Note: the PDK is modified. The flow below ran on ASAP7 with modified .lib files, in which the cells' delays, pin capacitances and power were randomly rescaled. The results are therefore not those of the original ASAP7. The other PDK files (.lef, .gds, wire RC) are unchanged.

## src/rtl/xm_exc_controller.sv

```systemverilog
// ---------------------------------------------------------------------------
// xm_exc_controller
//
// Exception / interrupt sequencer working beside the main instruction
// controller. At an instruction boundary (instDone_i) it accepts, in priority
// order, a return-from-exception, a software trap or the lowest-numbered
// unmasked interrupt (only when PSW[GIE_BIT] is set).
//   Entry : push PC to SP-2, push PSW to SP-4, read vector at
//           VEC_BASE + 2*idx, then write PC=vector, SP=SP-4, PSW with GIE
//           cleared in one cycle.
//   Return: pop PSW from SP, pop PC from SP+2, then write PC, PSW (as read)
//           and SP=SP+4 in one cycle.
// excBusy_o is high in every state except IDLE and stalls the main controller.
//
// Memory handshake:
//   memEn_o is a one-cycle request pulse issued only from a request state,
//   never from a wait state. The following wait state holds while
//   memBusy_i=1. A write completes on the first wait cycle with memBusy_i=0;
//   a read completes on the first wait cycle with memWr_i=1 and memBusy_i=0,
//   where memRdData_i is captured.
//
// Ports:
//   clk_i, rst_i                 clock, synchronous active-high reset
//   instDone_i                   instruction boundary pulse
//   irq_i, irqMask_i             level requests and per-line enables
//   trapReq_i, trapNum_i         trap request and trap index
//   retReq_i                     return-from-exception request
//   pcVal_i, spVal_i, pswVal_i   current architectural registers
//   memBusy_i, memWr_i,
//   memRdData_i                  memory busy, read-data-valid, read data
//   memEn_o, memRW_o, memAdr_o,
//   memWrData_o                  memory request (memRW_o=1 is a write)
//   pcWr_o/spWr_o/pswWr_o and
//   pcVal_o/spVal_o/pswVal_o     register write strobes and data
//   irqAck_o                     one-hot acknowledge pulse
//   excBusy_o                    sequence in progress
//   excFault_o                   memory timeout fault pulse
//
// Optional build macro XM_EXC_TIMEOUT_EN: wait states give up after
// MEM_TIMEOUT stalled cycles, pulse excFault_o and return to IDLE without
// register writes. Without it wait states wait forever and excFault_o is 0.
// All outputs are registered: each is computed for the state being entered.
// ---------------------------------------------------------------------------
module xm_exc_controller #(
  parameter int              WORD        = 16,
  parameter int              NUM_IRQ     = 8,
  parameter int              NUM_TRAP    = 4,
  parameter logic [WORD-1:0] VEC_BASE    = 16'hFFC0,
  parameter int              GIE_BIT     = 4,
  parameter int              MEM_TIMEOUT = 255
) (
  input  logic                        clk_i,
  input  logic                        rst_i,
  input  logic                        instDone_i,
  input  logic [NUM_IRQ-1:0]          irq_i,
  input  logic [NUM_IRQ-1:0]          irqMask_i,
  input  logic                        trapReq_i,
  input  logic [$clog2(NUM_TRAP)-1:0] trapNum_i,
  input  logic                        retReq_i,
  input  logic [WORD-1:0]             pcVal_i,
  input  logic [WORD-1:0]             spVal_i,
  input  logic [WORD-1:0]             pswVal_i,
  input  logic                        memBusy_i,
  input  logic                        memWr_i,
  input  logic [WORD-1:0]             memRdData_i,
  output logic                        memEn_o,
  output logic                        memRW_o,
  output logic [WORD-1:0]             memAdr_o,
  output logic [WORD-1:0]             memWrData_o,
  output logic                        pcWr_o,
  output logic                        spWr_o,
  output logic                        pswWr_o,
  output logic [WORD-1:0]             pcVal_o,
  output logic [WORD-1:0]             spVal_o,
  output logic [WORD-1:0]             pswVal_o,
  output logic [NUM_IRQ-1:0]          irqAck_o,
  output logic                        excBusy_o,
  output logic                        excFault_o
);

  typedef enum logic [3:0] {
    S_IDLE,
    S_PUSH_PC,
    S_PUSH_PC_W,
    S_PUSH_PSW,
    S_PUSH_PSW_W,
    S_VEC_RD,
    S_VEC_W,
    S_POP_PSW,
    S_POP_PSW_W,
    S_POP_PC,
    S_POP_PC_W,
    S_WRITEBACK
  } state_t;

  localparam logic [WORD-1:0] GIE_MASK = WORD'(1) << GIE_BIT;
  localparam logic [WORD-1:0] TWO      = WORD'(2);
  localparam logic [WORD-1:0] FOUR     = WORD'(4);

  state_t state_q, state_d;

  // Latched context for the running sequence.
  logic [WORD-1:0] sp_q, sp_d;
  logic [WORD-1:0] pc_q, pc_d;
  logic [WORD-1:0] psw_q, psw_d;     // pushed PSW on entry, popped PSW on return
  logic [WORD-1:0] idx_q, idx_d;     // vector index
  logic            ret_q, ret_d;     // 1 = return sequence

  // Registered outputs.
  logic               mem_en_q, mem_en_d;
  logic               mem_rw_q, mem_rw_d;
  logic [WORD-1:0]    mem_adr_q, mem_adr_d;
  logic [WORD-1:0]    mem_wdata_q, mem_wdata_d;
  logic               pc_wr_q, pc_wr_d;
  logic               sp_wr_q, sp_wr_d;
  logic               psw_wr_q, psw_wr_d;
  logic [WORD-1:0]    pc_val_q, pc_val_d;
  logic [WORD-1:0]    sp_val_q, sp_val_d;
  logic [WORD-1:0]    psw_val_q, psw_val_d;
  logic [NUM_IRQ-1:0] ack_q, ack_d;
  logic               busy_q, busy_d;

  // A wait state that did not complete this cycle.
  logic wait_stall;

  // Interrupt priority encoder: lowest pending index wins.
  logic [NUM_IRQ-1:0] irq_pend;
  logic [NUM_IRQ-1:0] irq_onehot;
  logic [WORD-1:0]    irq_num;
  logic               irq_hit;

  assign irq_pend = irq_i & irqMask_i;

  always_comb begin
    irq_hit    = 1'b0;
    irq_onehot = '0;
    irq_num    = '0;
    for (int i = NUM_IRQ - 1; i >= 0; i--) begin
      if (irq_pend[i]) begin
        irq_hit       = 1'b1;
        irq_onehot    = '0;
        irq_onehot[i] = 1'b1;
        irq_num       = WORD'(i);
      end
    end
  end

`ifdef XM_EXC_TIMEOUT_EN
  localparam int CNT_W = $clog2(MEM_TIMEOUT + 1);
  logic [CNT_W-1:0] cnt_q, cnt_d;
  logic             fault_q, fault_d;
`else
  logic unused_cfg;
  assign unused_cfg = wait_stall ^ (MEM_TIMEOUT == 0);
`endif

  always_comb begin
    state_d    = state_q;
    sp_d       = sp_q;
    pc_d       = pc_q;
    psw_d      = psw_q;
    idx_d      = idx_q;
    ret_d      = ret_q;
    ack_d      = '0;
    wait_stall = 1'b0;

    case (state_q)
      S_IDLE: begin
        if (instDone_i) begin
          if (retReq_i) begin
            ret_d   = 1'b1;
            sp_d    = spVal_i;
            pc_d    = pcVal_i;
            psw_d   = pswVal_i;
            state_d = S_POP_PSW;
          end else if (trapReq_i) begin
            ret_d   = 1'b0;
            sp_d    = spVal_i;
            pc_d    = pcVal_i;
            psw_d   = pswVal_i;
            idx_d   = WORD'(NUM_IRQ) + WORD'(trapNum_i);
            state_d = S_PUSH_PC;
          end else if (pswVal_i[GIE_BIT] && irq_hit) begin
            ret_d   = 1'b0;
            sp_d    = spVal_i;
            pc_d    = pcVal_i;
            psw_d   = pswVal_i;
            idx_d   = irq_num;
            ack_d   = irq_onehot;
            state_d = S_PUSH_PC;
          end
        end
      end
      S_PUSH_PC:  state_d = S_PUSH_PC_W;
      S_PUSH_PC_W: begin
        if (memBusy_i) wait_stall = 1'b1;
        else           state_d    = S_PUSH_PSW;
      end
      S_PUSH_PSW: state_d = S_PUSH_PSW_W;
      S_PUSH_PSW_W: begin
        if (memBusy_i) wait_stall = 1'b1;
        else           state_d    = S_VEC_RD;
      end
      S_VEC_RD:   state_d = S_VEC_W;
      S_VEC_W: begin
        if (memWr_i && !memBusy_i) state_d    = S_WRITEBACK;
        else                       wait_stall = 1'b1;
      end
      S_POP_PSW:  state_d = S_POP_PSW_W;
      S_POP_PSW_W: begin
        if (memWr_i && !memBusy_i) begin
          psw_d   = memRdData_i;
          state_d = S_POP_PC;
        end else begin
          wait_stall = 1'b1;
        end
      end
      S_POP_PC:   state_d = S_POP_PC_W;
      S_POP_PC_W: begin
        if (memWr_i && !memBusy_i) state_d    = S_WRITEBACK;
        else                       wait_stall = 1'b1;
      end
      S_WRITEBACK: state_d = S_IDLE;
      default:     state_d = S_IDLE;
    endcase

`ifdef XM_EXC_TIMEOUT_EN
    cnt_d   = '0;
    fault_d = 1'b0;
    if (wait_stall) begin
      if (cnt_q >= CNT_W'(MEM_TIMEOUT - 1)) begin
        state_d = S_IDLE;
        fault_d = 1'b1;
      end else begin
        cnt_d = cnt_q + 1'b1;
      end
    end
`endif

    // Outputs for the state being entered.
    mem_en_d    = 1'b0;
    mem_rw_d    = 1'b0;
    mem_adr_d   = '0;
    mem_wdata_d = '0;
    pc_wr_d     = 1'b0;
    sp_wr_d     = 1'b0;
    psw_wr_d    = 1'b0;
    pc_val_d    = '0;
    sp_val_d    = '0;
    psw_val_d   = '0;
    busy_d      = (state_d != S_IDLE);

    case (state_d)
      S_PUSH_PC: begin
        mem_en_d    = 1'b1;
        mem_rw_d    = 1'b1;
        mem_adr_d   = sp_d - TWO;
        mem_wdata_d = pc_d;
      end
      S_PUSH_PSW: begin
        mem_en_d    = 1'b1;
        mem_rw_d    = 1'b1;
        mem_adr_d   = sp_d - FOUR;
        mem_wdata_d = psw_d;
      end
      S_VEC_RD: begin
        mem_en_d  = 1'b1;
        mem_adr_d = VEC_BASE + (idx_d << 1);
      end
      S_POP_PSW: begin
        mem_en_d  = 1'b1;
        mem_adr_d = sp_d;
      end
      S_POP_PC: begin
        mem_en_d  = 1'b1;
        mem_adr_d = sp_d + TWO;
      end
      S_WRITEBACK: begin
        // Entered only from a completing read, so memRdData_i is the new PC.
        pc_wr_d  = 1'b1;
        sp_wr_d  = 1'b1;
        psw_wr_d = 1'b1;
        pc_val_d = memRdData_i;
        if (ret_d) begin
          sp_val_d  = sp_d + FOUR;
          psw_val_d = psw_d;
        end else begin
          sp_val_d  = sp_d - FOUR;
          psw_val_d = psw_d & ~GIE_MASK;
        end
      end
      default: ;
    endcase
  end

  always_ff @(posedge clk_i) begin
    if (rst_i) begin
      state_q     <= S_IDLE;
      sp_q        <= '0;
      pc_q        <= '0;
      psw_q       <= '0;
      idx_q       <= '0;
      ret_q       <= 1'b0;
      mem_en_q    <= 1'b0;
      mem_rw_q    <= 1'b0;
      mem_adr_q   <= '0;
      mem_wdata_q <= '0;
      pc_wr_q     <= 1'b0;
      sp_wr_q     <= 1'b0;
      psw_wr_q    <= 1'b0;
      pc_val_q    <= '0;
      sp_val_q    <= '0;
      psw_val_q   <= '0;
      ack_q       <= '0;
      busy_q      <= 1'b0;
`ifdef XM_EXC_TIMEOUT_EN
      cnt_q       <= '0;
      fault_q     <= 1'b0;
`endif
    end else begin
      state_q     <= state_d;
      sp_q        <= sp_d;
      pc_q        <= pc_d;
      psw_q       <= psw_d;
      idx_q       <= idx_d;
      ret_q       <= ret_d;
      mem_en_q    <= mem_en_d;
      mem_rw_q    <= mem_rw_d;
      mem_adr_q   <= mem_adr_d;
      mem_wdata_q <= mem_wdata_d;
      pc_wr_q     <= pc_wr_d;
      sp_wr_q     <= sp_wr_d;
      psw_wr_q    <= psw_wr_d;
      pc_val_q    <= pc_val_d;
      sp_val_q    <= sp_val_d;
      psw_val_q   <= psw_val_d;
      ack_q       <= ack_d;
      busy_q      <= busy_d;
`ifdef XM_EXC_TIMEOUT_EN
      cnt_q       <= cnt_d;
      fault_q     <= fault_d;
`endif
    end
  end

  assign memEn_o     = mem_en_q;
  assign memRW_o     = mem_rw_q;
  assign memAdr_o    = mem_adr_q;
  assign memWrData_o = mem_wdata_q;
  assign pcWr_o      = pc_wr_q;
  assign spWr_o      = sp_wr_q;
  assign pswWr_o     = psw_wr_q;
  assign pcVal_o     = pc_val_q;
  assign spVal_o     = sp_val_q;
  assign pswVal_o    = psw_val_q;
  assign irqAck_o    = ack_q;
  assign excBusy_o   = busy_q;
`ifdef XM_EXC_TIMEOUT_EN
  assign excFault_o  = fault_q;
`else
  assign excFault_o  = 1'b0;
`endif

endmodule
```

## config.mk

```make
export PLATFORM = asap7
export DESIGN_NAME = xm_exc_controller
export DESIGN_NICKNAME = d
export VERILOG_FILES = /design/src/rtl/xm_exc_controller.sv
export SDC_FILE = /design/constraint.sdc
export NUM_CORES = 1
export LEC_CHECK = 0
export ABC_AREA = 1
export BC_NLDM_LIB_FILES = /design/modified/asap7sc7p5t_AO_RVT_FF_nldm_211120.lib /design/modified/asap7sc7p5t_INVBUF_RVT_FF_nldm_220122.lib /design/modified/asap7sc7p5t_OA_RVT_FF_nldm_211120.lib /design/modified/asap7sc7p5t_SIMPLE_RVT_FF_nldm_211120.lib /design/modified/asap7sc7p5t_SEQ_RVT_FF_nldm_220123.lib
export BUFFER_PORTS_ARGS = -buffer_cell BUFx4_ASAP7_75t_R
export CAP_MARGIN = 20
export CORE_MARGIN = 0.75
export CORE_UTILIZATION = 35
export CORNER = BC
export CTS_CLUSTER_SIZE = 20
export DETAILED_ROUTE_END_ITERATION = 16
export GPL_TIMING_DRIVEN = 0
export RECOVER_POWER = 50
export SLEW_MARGIN = 15
export SYNTH_ARGS = -nofsm -noshare
export SYNTH_HDL_FRONTEND = slang
export SYNTH_SLANG_ARGS = --single-unit
```

## constraint.sdc

```tcl
# times in ps, capacitances in fF
create_clock -name clk_i -period 270 [get_ports clk_i]
set_input_delay 40.5 -clock clk_i [delete_from_list [all_inputs] [get_ports clk_i]]
set_output_delay 40.5 -clock clk_i [all_outputs]
set_load 10 [all_outputs]
```

## asap7_excerpts/config.mk

```make
# From asap7/config.mk (excerpt)
# A value set with ?= is a default, which the design's own settings replace.
export DONT_USE_CELLS          = *x1p*_ASAP7* *xp*_ASAP7*
export DONT_USE_CELLS          += SDF* ICG*
export MIN_ROUTING_LAYER       ?= M2
export MIN_CLK_ROUTING_LAYER   ?= M4
export MAX_ROUTING_LAYER       ?= M7
```

## asap7_excerpts/tech.lef

```lef
# From asap7/lef/asap7_tech_1x_201209.lef (excerpt)
LAYER M2
  TYPE ROUTING ;
  DIRECTION HORIZONTAL ;
  WIDTH 0.018 ;
  PITCH 0.045 0.036 ;
END M2
LAYER M3
  TYPE ROUTING ;
  DIRECTION VERTICAL ;
  PITCH 0.036 ;
  WIDTH 0.018 ;
END M3
LAYER M4
  TYPE ROUTING ;
  DIRECTION HORIZONTAL ;
  PITCH 0.048 ;
  WIDTH 0.024 ;
END M4
LAYER M5
  TYPE ROUTING ;
  DIRECTION VERTICAL ;
  PITCH 0.048 ;
  WIDTH 0.024 ;
END M5
LAYER M6
  TYPE ROUTING ;
  DIRECTION HORIZONTAL ;
  PITCH 0.064 ;
  WIDTH 0.032 ;
END M6
LAYER M7
  TYPE ROUTING ;
  DIRECTION VERTICAL ;
  PITCH 0.064 ;
  WIDTH 0.032 ;
  TYPE ROUTING ;
  DIRECTION VERTICAL ;
END M7
# From asap7/lef/asap7sc7p5t_28_R_1x_220121a.lef (excerpt)
SITE asap7sc7p5t
  CLASS CORE ;
  SIZE 0.054 BY 0.270 ;
END asap7sc7p5t
```

## asap7_excerpts/setRC.tcl

```tcl
# From asap7/setRC.tcl (excerpt)
# kohm/um and fF/um, for estimates until the routed wires are extracted.
set_layer_rc -layer M2 -resistance 4.62311E-02 -capacitance 1.84542E-01
set_layer_rc -layer M3 -resistance 3.63251E-02 -capacitance 1.53955E-01
set_layer_rc -layer M4 -resistance 2.03083E-02 -capacitance 1.89434E-01
set_layer_rc -layer M5 -resistance 1.93005E-02 -capacitance 1.71593E-01
set_layer_rc -layer M6 -resistance 1.18619E-02 -capacitance 1.76146E-01
set_layer_rc -layer M7 -resistance 1.25311E-02 -capacitance 1.47030E-01
set_wire_rc -signal -resistance 3.23151E-02 -capacitance 1.73323E-01
set_wire_rc -clock -resistance 5.13971E-02 -capacitance 1.44549E-01
```

## asap7_excerpts/modified/cells.lib

```liberty
/* modified .lib (not the original values) */
/* An excerpt, not the whole library; the values are the modified ones that the flow read. It holds,
   for a selection of cell families, the type with the most instances after synthesis (run 1). It
   also covers part of the worst setup path after synthesis (run 1). Some of that path's arcs have
   their delay table, with only the index points near the path's slews and loads. Of an arc's
   conditions, only those that set its delay on the path are kept. The other tables are samples, cut
   to their first index points. All files have the units and conditions of the first. Other cells,
   attributes and tables are omitted. */
/* /design/modified/asap7sc7p5t_AO_RVT_FF_nldm_211120.lib (modified) */
library (asap7sc7p5t_AO_RVT_FF_nldm_211120) {
  delay_model : table_lookup;
  capacitive_load_unit (1,ff);
  leakage_power_unit : "1pW";
  time_unit : "1ps";
  voltage_unit : "1V";
  nom_voltage : 0.77;
  lu_table_template (delay_template_7x7_x1) {
    variable_1 : input_net_transition;
    variable_2 : total_output_net_capacitance;
  }
  cell (AO21x1_ASAP7_75t_R) {
    area : 0.08748;
    leakage_power () {
      value : 48.3889;
    }
    pin (Y) {
      direction : output;
      function : "(A1 * A2) + (B)";
      max_capacitance : 46.08;
    }
    pin (A1) {
      direction : input;
      capacitance : 0.626208;
      rise_capacitance : 0.626208;
      fall_capacitance : 0.617713;
    }
    pin (A2) {
      direction : input;
      capacitance : 0.640515;
      rise_capacitance : 0.640515;
      fall_capacitance : 0.640341;
    }
    pin (B) {
      direction : input;
      capacitance : 0.640808;
      rise_capacitance : 0.633086;
      fall_capacitance : 0.640808;
    }
  }
  cell (AOI21x1_ASAP7_75t_R) {
    area : 0.11664;
    pin (Y) {
      direction : output;
      function : "(!A1 * !B) + (!A2 * !B)";
      max_capacitance : 23.04;
      timing () {
        related_pin : "B";
        timing_sense : negative_unate;
        timing_type : combinational;
        when : "(A1 * !A2)";
        cell_fall (delay_template_7x7_x1) {
          index_1 ("20, 40, 80");
          index_2 ("0.72, 1.44");
          values ( \
            "6.21452, 7.82306", \
            "7.87953, 9.9997", \
            "10.0716, 12.8084" \
          );
        }
      }
    }
    pin (A1) {
      direction : input;
      capacitance : 1.25219;
      rise_capacitance : 1.23551;
      fall_capacitance : 1.25219;
    }
    pin (A2) {
      direction : input;
      capacitance : 1.10067;
      rise_capacitance : 1.09973;
      fall_capacitance : 1.10067;
    }
    pin (B) {
      direction : input;
      capacitance : 1.25404;
      rise_capacitance : 1.25404;
      fall_capacitance : 1.25152;
    }
  }
}
/* /design/modified/asap7sc7p5t_INVBUF_RVT_FF_nldm_220122.lib (modified) */
library (asap7sc7p5t_INVBUF_RVT_FF_nldm_211120) {
  lu_table_template (delay_template_7x7_x1) {
    variable_1 : input_net_transition;
    variable_2 : total_output_net_capacitance;
  }
  power_lut_template (power_template_7x7_x1) {
    variable_1 : input_transition_time;
    variable_2 : total_output_net_capacitance;
  }
  cell (BUFx2_ASAP7_75t_R) {
    area : 0.0729;
    leakage_power () {
      value : 50.4476;
    }
    pin (Y) {
      direction : output;
      function : "A";
      max_capacitance : 92.16;
      timing () {
        related_pin : "A";
        timing_sense : positive_unate;
        timing_type : combinational;
        cell_rise (delay_template_7x7_x1) {
          index_1 ("5, 10, 20");
          index_2 ("2.88, 5.76");
          values ( \
            "9.69331, 12.318", \
            "10.6764, 13.3027", \
            "12.4161, 15.0358" \
          );
        }
      }
    }
    pin (A) {
      direction : input;
      capacitance : 0.496256;
      rise_capacitance : 0.496256;
      fall_capacitance : 0.495967;
    }
  }
  cell (INVx1_ASAP7_75t_R) {
    area : 0.04374;
    leakage_power () {
      value : 23.1575;
    }
    pin (Y) {
      direction : output;
      function : "!A";
      max_capacitance : 46.08;
      timing () {
        related_pin : "A";
        timing_sense : negative_unate;
        timing_type : combinational;
        cell_rise (delay_template_7x7_x1) {
          index_1 ("5, 10");
          index_2 ("0.72, 1.44, 2.88");
          values ( \
            "3.7066, 5.11599, 7.87579", \
            "4.76141, 6.31614, 9.0635" \
          );
        }
      }
      internal_power () {
        related_pin : "A";
        rise_power (power_template_7x7_x1) {
          index_1 ("5, 10");
          index_2 ("0.72, 1.44, 2.88");
          values ( \
            "0.171725, 0.176861, 0.181075", \
            "0.165342, 0.168433, 0.171562" \
          );
        }
      }
    }
    pin (A) {
      direction : input;
      capacitance : 0.60167;
      rise_capacitance : 0.601637;
      fall_capacitance : 0.60167;
    }
  }
}
/* /design/modified/asap7sc7p5t_OA_RVT_FF_nldm_211120.lib (modified) */
library (asap7sc7p5t_OA_RVT_FF_nldm_211120) {
  lu_table_template (delay_template_7x7_x1) {
    variable_1 : input_net_transition;
    variable_2 : total_output_net_capacitance;
  }
  cell (OA21x2_ASAP7_75t_R) {
    area : 0.10206;
    pin (Y) {
      direction : output;
      function : "(A1 * B) + (A2 * B)";
      max_capacitance : 92.16;
      timing () {
        related_pin : "A1";
        timing_sense : positive_unate;
        timing_type : combinational;
        cell_rise (delay_template_7x7_x1) {
          index_1 ("5, 10, 20");
          index_2 ("1.44, 2.88, 5.76");
          values ( \
            "11.6773, 13.5666, 16.803", \
            "12.7684, 14.6582, 17.892", \
            "14.8604, 16.7307, 19.9579" \
          );
        }
      }
    }
    pin (A1) {
      direction : input;
      capacitance : 0.568888;
      rise_capacitance : 0.56131;
      fall_capacitance : 0.568888;
    }
    pin (A2) {
      direction : input;
      capacitance : 0.596611;
      rise_capacitance : 0.596611;
      fall_capacitance : 0.596547;
    }
    pin (B) {
      direction : input;
      capacitance : 0.585415;
      rise_capacitance : 0.585415;
      fall_capacitance : 0.578912;
    }
  }
  cell (OAI21x1_ASAP7_75t_R) {
    area : 0.11664;
    leakage_power () {
      value : 38.4613;
    }
    pin (Y) {
      direction : output;
      function : "(!A1 * !A2) + (!B)";
      max_capacitance : 46.08;
    }
    pin (A1) {
      direction : input;
      capacitance : 1.14007;
      rise_capacitance : 1.14007;
      fall_capacitance : 1.12693;
    }
    pin (A2) {
      direction : input;
      capacitance : 0.992606;
      rise_capacitance : 0.991401;
      fall_capacitance : 0.992606;
    }
    pin (B) {
      direction : input;
      capacitance : 1.26858;
      rise_capacitance : 1.26801;
      fall_capacitance : 1.26858;
    }
  }
}
/* /design/modified/asap7sc7p5t_SIMPLE_RVT_FF_nldm_211120.lib (modified) */
library (asap7sc7p5t_SIMPLE_RVT_FF_nldm_250407) {
  lu_table_template (delay_template_7x7) {
    variable_1 : input_net_transition;
    variable_2 : total_output_net_capacitance;
  }
  power_lut_template (power_template_7x7) {
    variable_1 : input_transition_time;
    variable_2 : total_output_net_capacitance;
  }
  cell (AND2x2_ASAP7_75t_R) {
    area : 0.08748;
    cell_leakage_power : 41.1253;
    leakage_power () {
      value : 41.1253;
    }
    pin (Y) {
      direction : output;
      function : "(A * B)";
      max_capacitance : 92.16;
    }
    pin (A) {
      direction : input;
      capacitance : 0.458077;
      rise_capacitance : 0.458077;
      fall_capacitance : 0.448931;
    }
    pin (B) {
      direction : input;
      capacitance : 0.467379;
      rise_capacitance : 0.466673;
      fall_capacitance : 0.467379;
    }
  }
  cell (AND3x1_ASAP7_75t_R) {
    area : 0.08748;
    pin (Y) {
      direction : output;
      function : "(A * B * C)";
      max_capacitance : 46.08;
      timing () {
        related_pin : "A";
        timing_sense : positive_unate;
        timing_type : combinational;
        cell_rise (delay_template_7x7) {
          index_1 ("5, 10");
          index_2 ("0.72, 1.44, 2.88");
          values ( \
            "13.9499, 16.2171, 20.0886", \
            "15.062, 17.3167, 21.1821" \
          );
        }
      }
    }
    pin (A) {
      direction : input;
      capacitance : 0.529191;
      rise_capacitance : 0.528462;
      fall_capacitance : 0.529191;
    }
    pin (B) {
      direction : input;
      capacitance : 0.496082;
      rise_capacitance : 0.496082;
      fall_capacitance : 0.487034;
    }
    pin (C) {
      direction : input;
      capacitance : 0.522788;
      rise_capacitance : 0.522788;
      fall_capacitance : 0.513117;
    }
  }
  cell (FAx1_ASAP7_75t_R) {
    area : 0.20412;
    cell_leakage_power : 101.801;
    leakage_power () {
      value : 101.801;
    }
    pin (CON) {
      direction : output;
      function : "(!A * !B) + (!A * !CI) + (!B * !CI)";
      max_capacitance : 46.08;
      timing () {
        related_pin : "CI";
        timing_sense : negative_unate;
        timing_type : combinational;
        when : "(!A * B)";
        cell_rise (delay_template_7x7) {
          index_1 ("10, 20");
          index_2 ("0.72, 1.44, 2.88");
          values ( \
            "10.1321, 12.7891, 17.9745", \
            "12.2277, 14.8728, 20.0635" \
          );
        }
      }
    }
    pin (SN) {
      direction : output;
      function : "(A * B * !CI) + (A * !B * CI) + (!A * B * CI) + (!A * !B * !CI)";
      max_capacitance : 46.08;
    }
    pin (A) {
      direction : input;
      capacitance : 2.20674;
      rise_capacitance : 2.20674;
      fall_capacitance : 2.20471;
    }
    pin (B) {
      direction : input;
      capacitance : 2.42134;
      rise_capacitance : 2.41781;
      fall_capacitance : 2.42134;
    }
    pin (CI) {
      direction : input;
      capacitance : 1.78339;
      rise_capacitance : 1.78096;
      fall_capacitance : 1.78339;
    }
  }
  cell (NAND2x1_ASAP7_75t_R) {
    area : 0.08748;
    cell_leakage_power : 56.2276;
    leakage_power () {
      value : 56.2276;
    }
    pin (Y) {
      direction : output;
      function : "(!A) + (!B)";
      max_capacitance : 46.08;
      timing () {
        related_pin : "B";
        timing_sense : negative_unate;
        timing_type : combinational;
        cell_rise (delay_template_7x7) {
          index_1 ("5, 10, 20");
          index_2 ("0.72, 1.44, 2.88");
          values ( \
            "6.29191, 8.39521, 12.4", \
            "7.88191, 10.0156, 14.0291", \
            "10.1467, 12.9684, 17.4374" \
          );
        }
      }
    }
    pin (A) {
      direction : input;
      capacitance : 0.981872;
      rise_capacitance : 0.981872;
      fall_capacitance : 0.951232;
    }
    pin (B) {
      direction : input;
      capacitance : 0.9833;
      rise_capacitance : 0.981835;
      fall_capacitance : 0.9833;
    }
  }
  cell (NOR2x1_ASAP7_75t_R) {
    area : 0.08748;
    cell_leakage_power : 20.6428;
    leakage_power () {
      value : 20.6428;
    }
    pin (Y) {
      direction : output;
      function : "(!A * !B)";
      max_capacitance : 46.08;
      timing () {
        related_pin : "A";
        timing_sense : negative_unate;
        timing_type : combinational;
        cell_rise (delay_template_7x7) {
          index_1 ("5, 10, 20");
          index_2 ("0.72, 1.44, 2.88");
          values ( \
            "6.31528, 8.07355, 11.5125", \
            "7.44964, 9.26403, 12.7202", \
            "8.91106, 11.0743, 14.9147" \
          );
        }
      }
      internal_power () {
        related_pin : "B";
        rise_power (power_template_7x7) {
          index_1 ("5, 10");
          index_2 ("0.72, 1.44");
          values ( \
            "0.582777, 0.596245", \
            "0.567803, 0.578972" \
          );
        }
      }
    }
    pin (A) {
      direction : input;
      capacitance : 0.936918;
      rise_capacitance : 0.905365;
      fall_capacitance : 0.936918;
    }
    pin (B) {
      direction : input;
      capacitance : 0.949603;
      rise_capacitance : 0.949603;
      fall_capacitance : 0.947918;
    }
  }
  cell (OR2x2_ASAP7_75t_R) {
    area : 0.08748;
    cell_leakage_power : 66.2154;
    leakage_power () {
      value : 66.2154;
    }
    pin (Y) {
      direction : output;
      function : "(A) + (B)";
      max_capacitance : 92.16;
      timing () {
        related_pin : "A";
        timing_sense : positive_unate;
        timing_type : combinational;
        cell_rise (delay_template_7x7) {
          index_1 ("5, 10, 20");
          index_2 ("1.44, 2.88, 5.76");
          values ( \
            "13.8552, 16.1398, 20.1674", \
            "15.3691, 17.6478, 21.6828", \
            "18.2223, 20.5009, 24.5253" \
          );
        }
      }
    }
    pin (A) {
      direction : input;
      capacitance : 0.413366;
      rise_capacitance : 0.404288;
      fall_capacitance : 0.413366;
    }
    pin (B) {
      direction : input;
      capacitance : 0.41187;
      rise_capacitance : 0.41187;
      fall_capacitance : 0.411459;
    }
  }
  cell (TIELOx1_ASAP7_75t_R) {
    area : 0.04374;
    cell_leakage_power : 0.6395;
    leakage_power () {
      value : 0.6395;
    }
    pin (L) {
      direction : output;
      function : "0";
    }
  }
  cell (XOR2x2_ASAP7_75t_R) {
    area : 0.16038;
    cell_leakage_power : 72.5512;
    leakage_power () {
      value : 72.5512;
    }
    pin (Y) {
      direction : output;
      function : "(A * !B) + (!A * B)";
      max_capacitance : 92.16;
      timing () {
        related_pin : "A";
        timing_sense : non_unate;
        timing_type : combinational;
        cell_rise (delay_template_7x7) {
          index_1 ("5, 10, 20, 40");
          index_2 ("1.44, 2.88, 5.76");
          values ( \
            "20.4197, 22.705, 26.5953", \
            "21.7168, 24.0057, 27.8952", \
            "23.9726, 26.2635, 30.1554", \
            "27.3081, 29.5809, 33.4628" \
          );
        }
      }
    }
    pin (A) {
      direction : input;
      capacitance : 0.965951;
      rise_capacitance : 0.891157;
      fall_capacitance : 0.965951;
    }
    pin (B) {
      direction : input;
      capacitance : 1.04929;
      rise_capacitance : 1.04929;
      fall_capacitance : 1.04294;
    }
  }
}
/* /design/modified/asap7sc7p5t_SEQ_RVT_FF_nldm_220123.lib (modified) */
library (asap7sc7p5t_SEQ_RVT_FF_nldm_220123) {
  lu_table_template (delay_template_7x7) {
    variable_1 : input_net_transition;
    variable_2 : total_output_net_capacitance;
  }
  power_lut_template (passive_power_template_7x1) {
    variable_1 : input_transition_time;
  }
  cell (DFFHQNx1_ASAP7_75t_R) {
    area : 0.2916;
    leakage_power () {
      value : 73.842;
    }
    pin (QN) {
      direction : output;
      function : "IQN";
      max_capacitance : 46.08;
      timing () {
        related_pin : "CLK";
        timing_sense : non_unate;
        timing_type : rising_edge;
        cell_rise (delay_template_7x7) {
          index_1 ("5, 10, 20");
          index_2 ("0.72, 1.44, 2.88");
          values ( \
            "26.3288, 28.9272, 33.1757", \
            "27.5557, 30.1231, 34.3763", \
            "29.5555, 32.1555, 36.4031" \
          );
        }
      }
    }
    pin (CLK) {
      direction : input;
      capacitance : 0.54811;
      rise_capacitance : 0.543321;
      fall_capacitance : 0.54811;
      internal_power () {
        when : "(!D * !QN)";
        fall_power (passive_power_template_7x1) {
          index_1 ("5, 10, 20");
          values ( \
            "1.06571, 1.05711, 1.04945" \
          );
        }
      }
    }
    pin (D) {
      direction : input;
      capacitance : 0.652417;
      rise_capacitance : 0.652417;
      fall_capacitance : 0.650219;
    }
    ff (IQN,IQNN) {
      clocked_on : "CLK";
      next_state : "!D";
    }
  }
}
```

(results with the modified .lib)
Use of the excerpt's cells after synthesis (run 1)
instances and area
  library cell                   count  total area (um^2)
  INVx1                          234    10.235
  NOR2x1                         173    15.134
  DFFHQNx1                       160    46.656
  AND2x2                         84     7.348
  AO21x1                         84     7.348
  OAI21x1                        75     8.748
  NAND2x1                        51     4.461
  AOI21x1                        49     5.715
  BUFx2                          45     3.280
  OA21x2                         34     3.470
  AND3x1                         27     2.362
  XOR2x2                         16     2.566
  OR2x2                          5      0.437
  FAx1                           1      0.204
  TIELOx1                        1      0.044
  types not in the excerpt (27)  126    17.102
  all cells                      1165   135.113

Worst setup path after synthesis (run 1), arc by arc
No wires, ideal clock.

launch
  path type = input to register
  arrival at the input port = 40.5 ps

arcs
  library cell  pins     edges       slew at the input (ps)  load (fF)  arc delay (ps)
  INVx1         A->Y     fall->rise  0.0                     1.46       4.0
  AND2x2        A->Y     rise->rise  6.9                     1.02       12.4
  AND3x1        A->Y     rise->rise  6.3                     0.50       13.5
  BUFx2         A->Y     rise->rise  6.9                     3.71       10.8
  INVx1         A->Y     rise->fall  9.0                     9.46       18.9
  BUFx3         A->Y     fall->fall  34.2                    11.51      18.9
  BUFx2         A->Y     fall->fall  14.4                    9.15       17.0
  BUFx2         A->Y     fall->fall  16.3                    11.14      18.9
  FAx1          CI->CON  fall->rise  19.4                    1.86       16.2
  AOI21x1       B->Y     rise->fall  26.1                    0.98       7.4
  NAND2x1       B->Y     fall->rise  9.3                     2.26       12.1
  OAI21x1       B->Y     rise->fall  20.3                    4.28       13.5
  XOR2x2        A->Y     fall->rise  18.8                    0.63       22.4
  AO21x1        A1->Y    rise->rise  6.0                     0.56       9.1
  OA21x2        A1->Y    rise->rise  5.6                     0.65       10.8

end of the path
  arrival = 246.2 ps
  data required time = 258.4 ps
  slack = 12.2 ps

(results with the modified .lib)
==> flow_summary.json, run 1 <==
{
  "synth.cell_area_sq_um": 135,
  "clock.fmax_mhz": 3860,
  "timing.critical_path.fanout_max": 10,
  "initial_utilization_pct": 35.5,
  "die_height_um": 21.1,
  "gpl.final_weighted_congestion": 0.591,
  "ant_nets": 0,
  "cts.sink_count": 160,
  "yosysSeqAreaShare_pct": 34.5,
  "place_worst_setup_slack_ps": -41.4,
  "hold_viol_final": 0,
  "finalMaxSlewViolations": 0,
  "synth_most_common_cell": "INVx1",
  "antennaDiodeCount": 0,
  "cp_data_arrival_time_ps": 289,
  "number_of_synthesized_register_bits": 160,
  "worst-r2r-cell-count": 16,
  "port_buf_inserts": 181,
  "cts.path.max_buffers": 2,
  "cts_tree": "done",
  "end_kind": "flip-flop",
  "cts_hold_buffers": 0,
  "cp_num_buf_inv": 4,
  "global_route_wire_length_before_repair_um": 5190,
  "crit_family": "simple AND/OR/NAND/NOR gates",
  "via_count": 10100,
  "post_layout_nonfiller_instances": 1524,
  "hold_ws_ps": 12.5,
  "synth_top_flop_cell": "DFFHQNx1",
  "post_synthesis_cell_type_count": 42,
  "drv.max_cap_violation_count": 0,
  "total_leakage_power_nw": 55.0,
  "outcome": "finished clean",
  "post_synth_main_area_contributors": "DFFHQNx1 35%, NOR2x1 11%, INVx1 7.6%",
  "pd_cells_nw_per_um2": 22600,
  "grt_overflow_total": 0,
  "dp.final_hpwl_um": 2820,
  "drc": 0,
  "fp.dieW_um": 21.1,
  "grtUsageTotal_pct": 9.41,
  "critPathSlowestCell": "AND4x2",
  "path_class": "flip-flop to flip-flop",
  "postLayoutSetupSlackWorst_ps": 11.0,
  "worst_slew_pin_tran_ps": 58.5,
  "boundaryPins": 184,
  "rsz0062_at_grt": "false",
  "core_outline_area_sq_um": 381,
  "postRouteWirelength_um": 3460,
  "synth.net_count": 1255,
  "report.power.total_w": 0.00367,
  "post_synth.cell_area_avg_sq_um": 0.116,
  "worstSkewPairLatency_ps": 40,
  "num_rows": 72,
  "drtPass1Iterations": 4,
  "min_delay_worst_type": "input pin to flip-flop",
  "post-route-min-period_ps": 259,
  "root_buffer_cell": "BUFx4",
  "clock-skew-final_ps": 3.97,
  "timing.critical_path.depth": 16,
  "detail_route.iter0.violations": 157,
  "netlist_instances": 1165,
  "cts_max_level": 4,
  "yosys.area.top_type_share_pct": 34.5,
  "fraction_of_final_layout_cells_sized_beyond_drive_strength_1_pct": 32.5,
  "num_cts_buffers": 17,
  "synth-warning-count": 1,
  "detail_route.wl_per_cell_um": 2.27,
  "cell_chain_critical_path": "BUFx2 > AND4x2 > NAND2x1 > BUFx3 > INVx2 > NAND2x1 > AOI21x1 > BUFx3 > AO21x1 > AND3x1 > NAND2x1 > NOR2x1 > OAI21x1 > AOI21x1 > NOR2x1 > AOI21x1",
  "crit_required_ps": 300,
  "fin_nets": 1457,
  "slew_headroom_pct": 81.7,
  "via_per_inst": 6.60,
  "setup_viol": 0,
  "syn_to_final_growth_pct": 20.2,
  "crit_path_largest_cell_delay_ps": 28,
  "period_utilization_pct": 95.9,
  "maximum_number_of_pins_on_one_net_before_global_route_repair": 20,
  "yosysTopAreaCell": "DFFHQNx1",
  "critPathLaunchType": "flip-flop",
  "number_of_fill_cells_in_the_layout": 2012,
  "setup_tns_ps": 0,
  "min_path_cells": 2,
  "clk_pin_slew_ps": 12,
  "number_of_global_route_vias_before_repair": 9221,
  "async_reset_ff_share_pct": 0,
  "power.ir.vdd_worst_mv": 6.94,
  "synth.cells.most_frequent": "234 x INVx1, 173 x NOR2x1, 160 x DFFHQNx1, 84 x AND2x2, 84 x AO21x1",
  "place_inst": 1490,
  "fp.dieArea_sq_um": 447
}
==> sequential cells by signal, summed over array words and instances, names as in the netlist <==
name / count
irqAck_o: 8
memAdr_o: 16
sp_q: 16
excBusy_o: 1
pswWr_o: 1
idx_q: 15
pc_q: 16
psw_q: 16
memEn_o: 1
pcVal_o: 16
state_q: 4
pswVal_o: 16
ret_q: 1
spVal_o: 16
memRW_o: 1
memWrData_o: 16
==> power by group <==
part           switching, W  internal [W]  leakage [nW]
Combinational      0.000828      0.000529          38.9
Sequential        0.0000220       0.00146          12.9
Clock              0.000424      0.000402          3.23
==> metrics by stage <==
step                      utilization (%)  cell area, sq um
after detailed placement             41.4               158
after global placement               41.4               158
after global routing                 42.6               162
after CTS                            43.3               165
final                                42.6               162
after floorplan                         -               135
==> layout by cell type (no fill, tap or decap), types with 3 or more instances in the layout <==
cell type / synthesis / routed
AOI22x1: 14 / 14
BUFx3: 7 / 7
AOI21x1: 49 / 49
NAND2x1: 51 / 54
NOR3x1: 3 / 3
AOI211x1: 12 / 12
NOR2x1: 173 / 173
INVx1: 234 / 232
BUFx6f: 2 / 3
OA211x2: 5 / 5
OAI21x1: 75 / 75
CKINVDCx6p67: 0 / 3
NOR2x2: 8 / 8
AND3x1: 27 / 27
NAND2x2: 17 / 14
BUFx2: 45 / 139
DFFHQNx1: 160 / 160
BUFx4f: 2 / 3
AND2x2: 84 / 84
AO32x1: 19 / 19
AO21x1: 84 / 84
INVx2: 3 / 4
BUFx4: 0 / 89
BUFx10: 0 / 16
OR2x2: 5 / 5
NAND3x1: 5 / 5
OAI22x1: 7 / 7
XOR2x2: 16 / 16
INVx3: 1 / 3
OA21x2: 34 / 34
CKINVDCx8: 0 / 3
AND4x1: 5 / 4
==> area by class of cell <==
cell class / instances / area (sq um) / share of cell area (%)
sequential: 160 / 46.7 / 28.7
multi-input combinational: 710 / 73.4 / 45.2
buffer: 55 / 4.43 / 2.73
clock buffer: 20 / 4.11 / 2.53
inverter: 238 / 10.5 / 6.48
clock inverter: 12 / 3.08 / 1.89
tap: 144 / 4.20 / 2.59
timing repair buffer: 184 / 16.0 / 9.84
tie: 1 / 0.0437 / 0.0269
==> metal layers <==
layer	part of all wire (%)	global-route usage, %	routed length, um	vias to the layer above
M7	0	0	0	-
M6	0	0	0	0
M5	2.8	2.24	97	0
M4	8.3	2.99	287	103
M3	46	18.2	1610	550
M2	43	22.4	1470	5346
M1	-	-	-	4056
==> logic make-up after synthesis <==
family | Yosys count | synth area share (%)
AOI/OAI and AO/OA | 303 | 25.1
xor gates and xnor gates | 18 | 2.15
adders and majority gates | 2 | 0.248
buffers and inverters | 294 | 11.0
DFF | 160 | 34.5
other | 1 | 0.0324
and+or+nand+nor | 387 | 26.9
==> worst paths after layout <==
path                                endpoint  slack (ps)       start
worst min-delay path             irqAck_o[6]          12    irq_i[6]
worst max register to register  memAdr_o[15]          11  state_q[2]
worst min register to register    spVal_o[0]          32     sp_q[0]
worst max-delay path            memAdr_o[15]          11  state_q[2]
==> what timing repair did <==
| item | 4_1_cts | 5_1_grt |
|---|---|---|
| cloned | 0 | 0 |
| setup buffers | 1 | 2 |
| pin swaps | 0 | 2 |
| endpoints found under the hold margin | 0 | 0 |
| endpoints found under the setup margin | 6 | 5 |
| gates resized for setup | 3 | 5 |
Note: power is estimated with default switching activity, not from simulation.
==> inputs of run 2 (changes only) <==
--- a/config.mk
+++ b/config.mk
@@ -10,11 +10,12 @@
 export BUFFER_PORTS_ARGS = -buffer_cell BUFx4_ASAP7_75t_R
 export CAP_MARGIN = 20
 export CORE_MARGIN = 0.75
-export CORE_UTILIZATION = 35
+export CORE_UTILIZATION = 50
 export CORNER = BC
 export CTS_CLUSTER_SIZE = 20
 export DETAILED_ROUTE_END_ITERATION = 16
 export GPL_TIMING_DRIVEN = 0
+export PLACE_DENSITY = 0.76
 export RECOVER_POWER = 50
 export SLEW_MARGIN = 15
 export SYNTH_ARGS = -nofsm -noshare
(results with the modified .lib)
==> run 2 against run 1 <==
Effect of this change:
- sequential share of layout area down 0.085 points
- worst setup slack lost 3.3 ps
- critical endpoint unchanged
- die area down 28%
- cell area up 0.30%
- sequential power is essentially flat
- register-to-register slack got worse by 3 ps
- power rose by 0.46%
- global-route usage rose by 2.4 points
- largest power group unchanged
- utilization increased by 19 points
- combinational power is essentially flat
- flip-flop and latch count unchanged
- first-iteration DRC count rose by 0.64%
==> flow_summary.json, run 2 (synthesis results as in run 1) <==
{
  "outcome": "finished clean",
  "post_layout_nonfiller_instances": 1505,
  "antennaDiodeCount": 0,
  "place_inst": 1466,
  "via_per_inst": 6.73,
  "postRouteWirelength_um": 3130,
  "boundaryPins": 184,
  "cts_max_level": 4,
  "syn_to_final_growth_pct": 20.5,
  "crit_required_ps": 298,
  "fp.dieW_um": 17.9,
  "layout_common_cells": "234 x INVx1, 173 x NOR2x1, 160 x DFFHQNx1",
  "number_of_global_route_vias_before_repair": 9500,
  "post-route-min-period_ps": 262,
  "min_delay_worst_type": "input pin to flip-flop",
  "cts_tree": "done",
  "cts.path.max_buffers": 2,
  "cp_data_arrival_time_ps": 290,
  "drv.max_cap_violation_count": 0,
  "via_count": 10100,
  "fraction_of_final_layout_cells_sized_beyond_drive_strength_1_pct": 32.7,
  "pd_cells_nw_per_um2": 22600,
  "rsz0062_at_grt": "false",
  "cts.sink_count": 160,
  "cell_internal_pwr_w": 0.00237,
  "core_outline_area_sq_um": 266,
  "num_rows": 60,
  "die_height_um": 17.9,
  "gpl.final_weighted_congestion": 0.604,
  "total_leakage_power_nw": 55.2,
  "grt_overflow_total": 0,
  "num_cts_buffers": 17,
  "ant_nets": 0,
  "grtUsageTotal_pct": 11.8,
  "timing.critical_path.fanout_max": 19,
  "worst-r2r-cell-count": 17,
  "place_worst_setup_slack_ps": -33.5,
  "fin_nets": 1462,
  "clock_group_share_of_total_power_pct": 22.5,
  "clk_pin_slew_ps": 11,
  "worst_slew_pin_tran_ps": 60.5,
  "postLayoutSetupSlackWorst_ps": 7.65,
  "finalMaxSlewViolations": 0,
  "period_utilization_pct": 97.2,
  "critPathLaunchType": "flip-flop",
  "end_kind": "flip-flop",
  "setup_tns_ps": 0,
  "dp.final_hpwl_um": 2540,
  "worstSkewPairLatency_ps": 42,
  "detail_route.iter0.violations": 158,
  "switching_power_w": 0.00131,
  "root_buffer_cell": "BUFx4",
  "detail_route.wl_per_cell_um": 2.08,
  "power_frac_comb_pct": 37.2,
  "clock.fmax_mhz": 3810,
  "report.power.total_w": 0.00368,
  "path_class": "flip-flop to flip-flop",
  "clock-skew-final_ps": 7.52,
  "finalCoreUtilization_pct": 61.2,
  "drc": 0,
  "fp.dieArea_sq_um": 322,
  "hold_viol_final": 0,
  "setup_viol": 0,
  "initial_utilization_pct": 50.8,
  "power_switching_share_pct": 35.7,
  "cts_hold_buffers": 0,
  "global_route_wire_length_before_repair_um": 4770,
  "final_common_cell": "INVx1",
  "min_path_cells": 2,
  "drtPass1Iterations": 4,
  "power.ir.vdd_worst_mv": 9.67,
  "slew_headroom_pct": 81.1,
  "maximum_number_of_pins_on_one_net_before_global_route_repair": 20,
  "port_buf_inserts": 181,
  "sequentialPowerShare_pct": 40.2
}
run 2: power by group through the flow:
stage               registers [W]  logic (W)  clock network, W
floorplan                 0.00152    0.00115                 0
global placement          0.00152    0.00134                 0
detailed placement        0.00152    0.00135                 0
CTS                       0.00149    0.00136          0.000834
global route              0.00148    0.00143          0.000863
finish                    0.00148    0.00137          0.000830
run 2: what timing repair did:
item	4_1_cts	5_1_grt
resized for setup	2	3
endpoints found under the setup margin	6	8
pin swaps	0	3
setup buffers	0	8
run 2: routing by layer:
layer	track usage, %	vias to the layer above	wire length, um
M7	0	-	0
M1	-	4066	-
M6	0	0	0
M5	2.85	2	114
M2	26.8	5316	1170
M3	24.3	595	1530
M4	3.50	157	312
run 2: worst max-delay path, stage by stage (launching register included):
cell	delay [ps]
DFFHQNx1	27
BUFx3	11
NAND2x1	11
INVx1	11
AND3x1	19
BUFx2	13
INVx2	13
BUFx4f	16
BUFx4f	16
FAx1	19
AOI21x1	8
NAND2x1	13
OAI21x1	15
NAND2x1	15
OAI21x1	6
NOR2x1	7
OAI21x1	7
AOI21x1	9
run 2: path summary, 6_finish.rpt:
| path | slack (ps) | start | endpoint |
|---|---|---|---|
| max | 8 | state_q[1] | memAdr_o[15] |
| min | 12 | memRdData_i[5] | pcVal_o[5] |
| max reg2reg | 8 | state_q[1] | memAdr_o[15] |
| min reg2reg | 33 | idx_q[4] | idx_q[4] |
run 2: final cells by class:
class / instances / area [sq um]
Tie cell: 1 / 0.0437
Clock buffer: 17 / 3.37
Timing Repair Buffer: 189 / 16.5
Buffer: 55 / 4.42
Clock inverter: 15 / 4.43
Inverter: 238 / 10.5
Sequential cell: 160 / 46.7
Tap cell: 120 / 3.50
Fill cell: 1492 / 103
Multi-Input combinational cell: 710 / 73.4
run 2: through the flow:
stage               instance area [sq um]  hold WS, ps
global placement                      157         31.1
global route                          163         10.6
finish                                163         12.5
floorplan                             135         30.5
detailed placement                    157         31.6
CTS                                   165         14.0
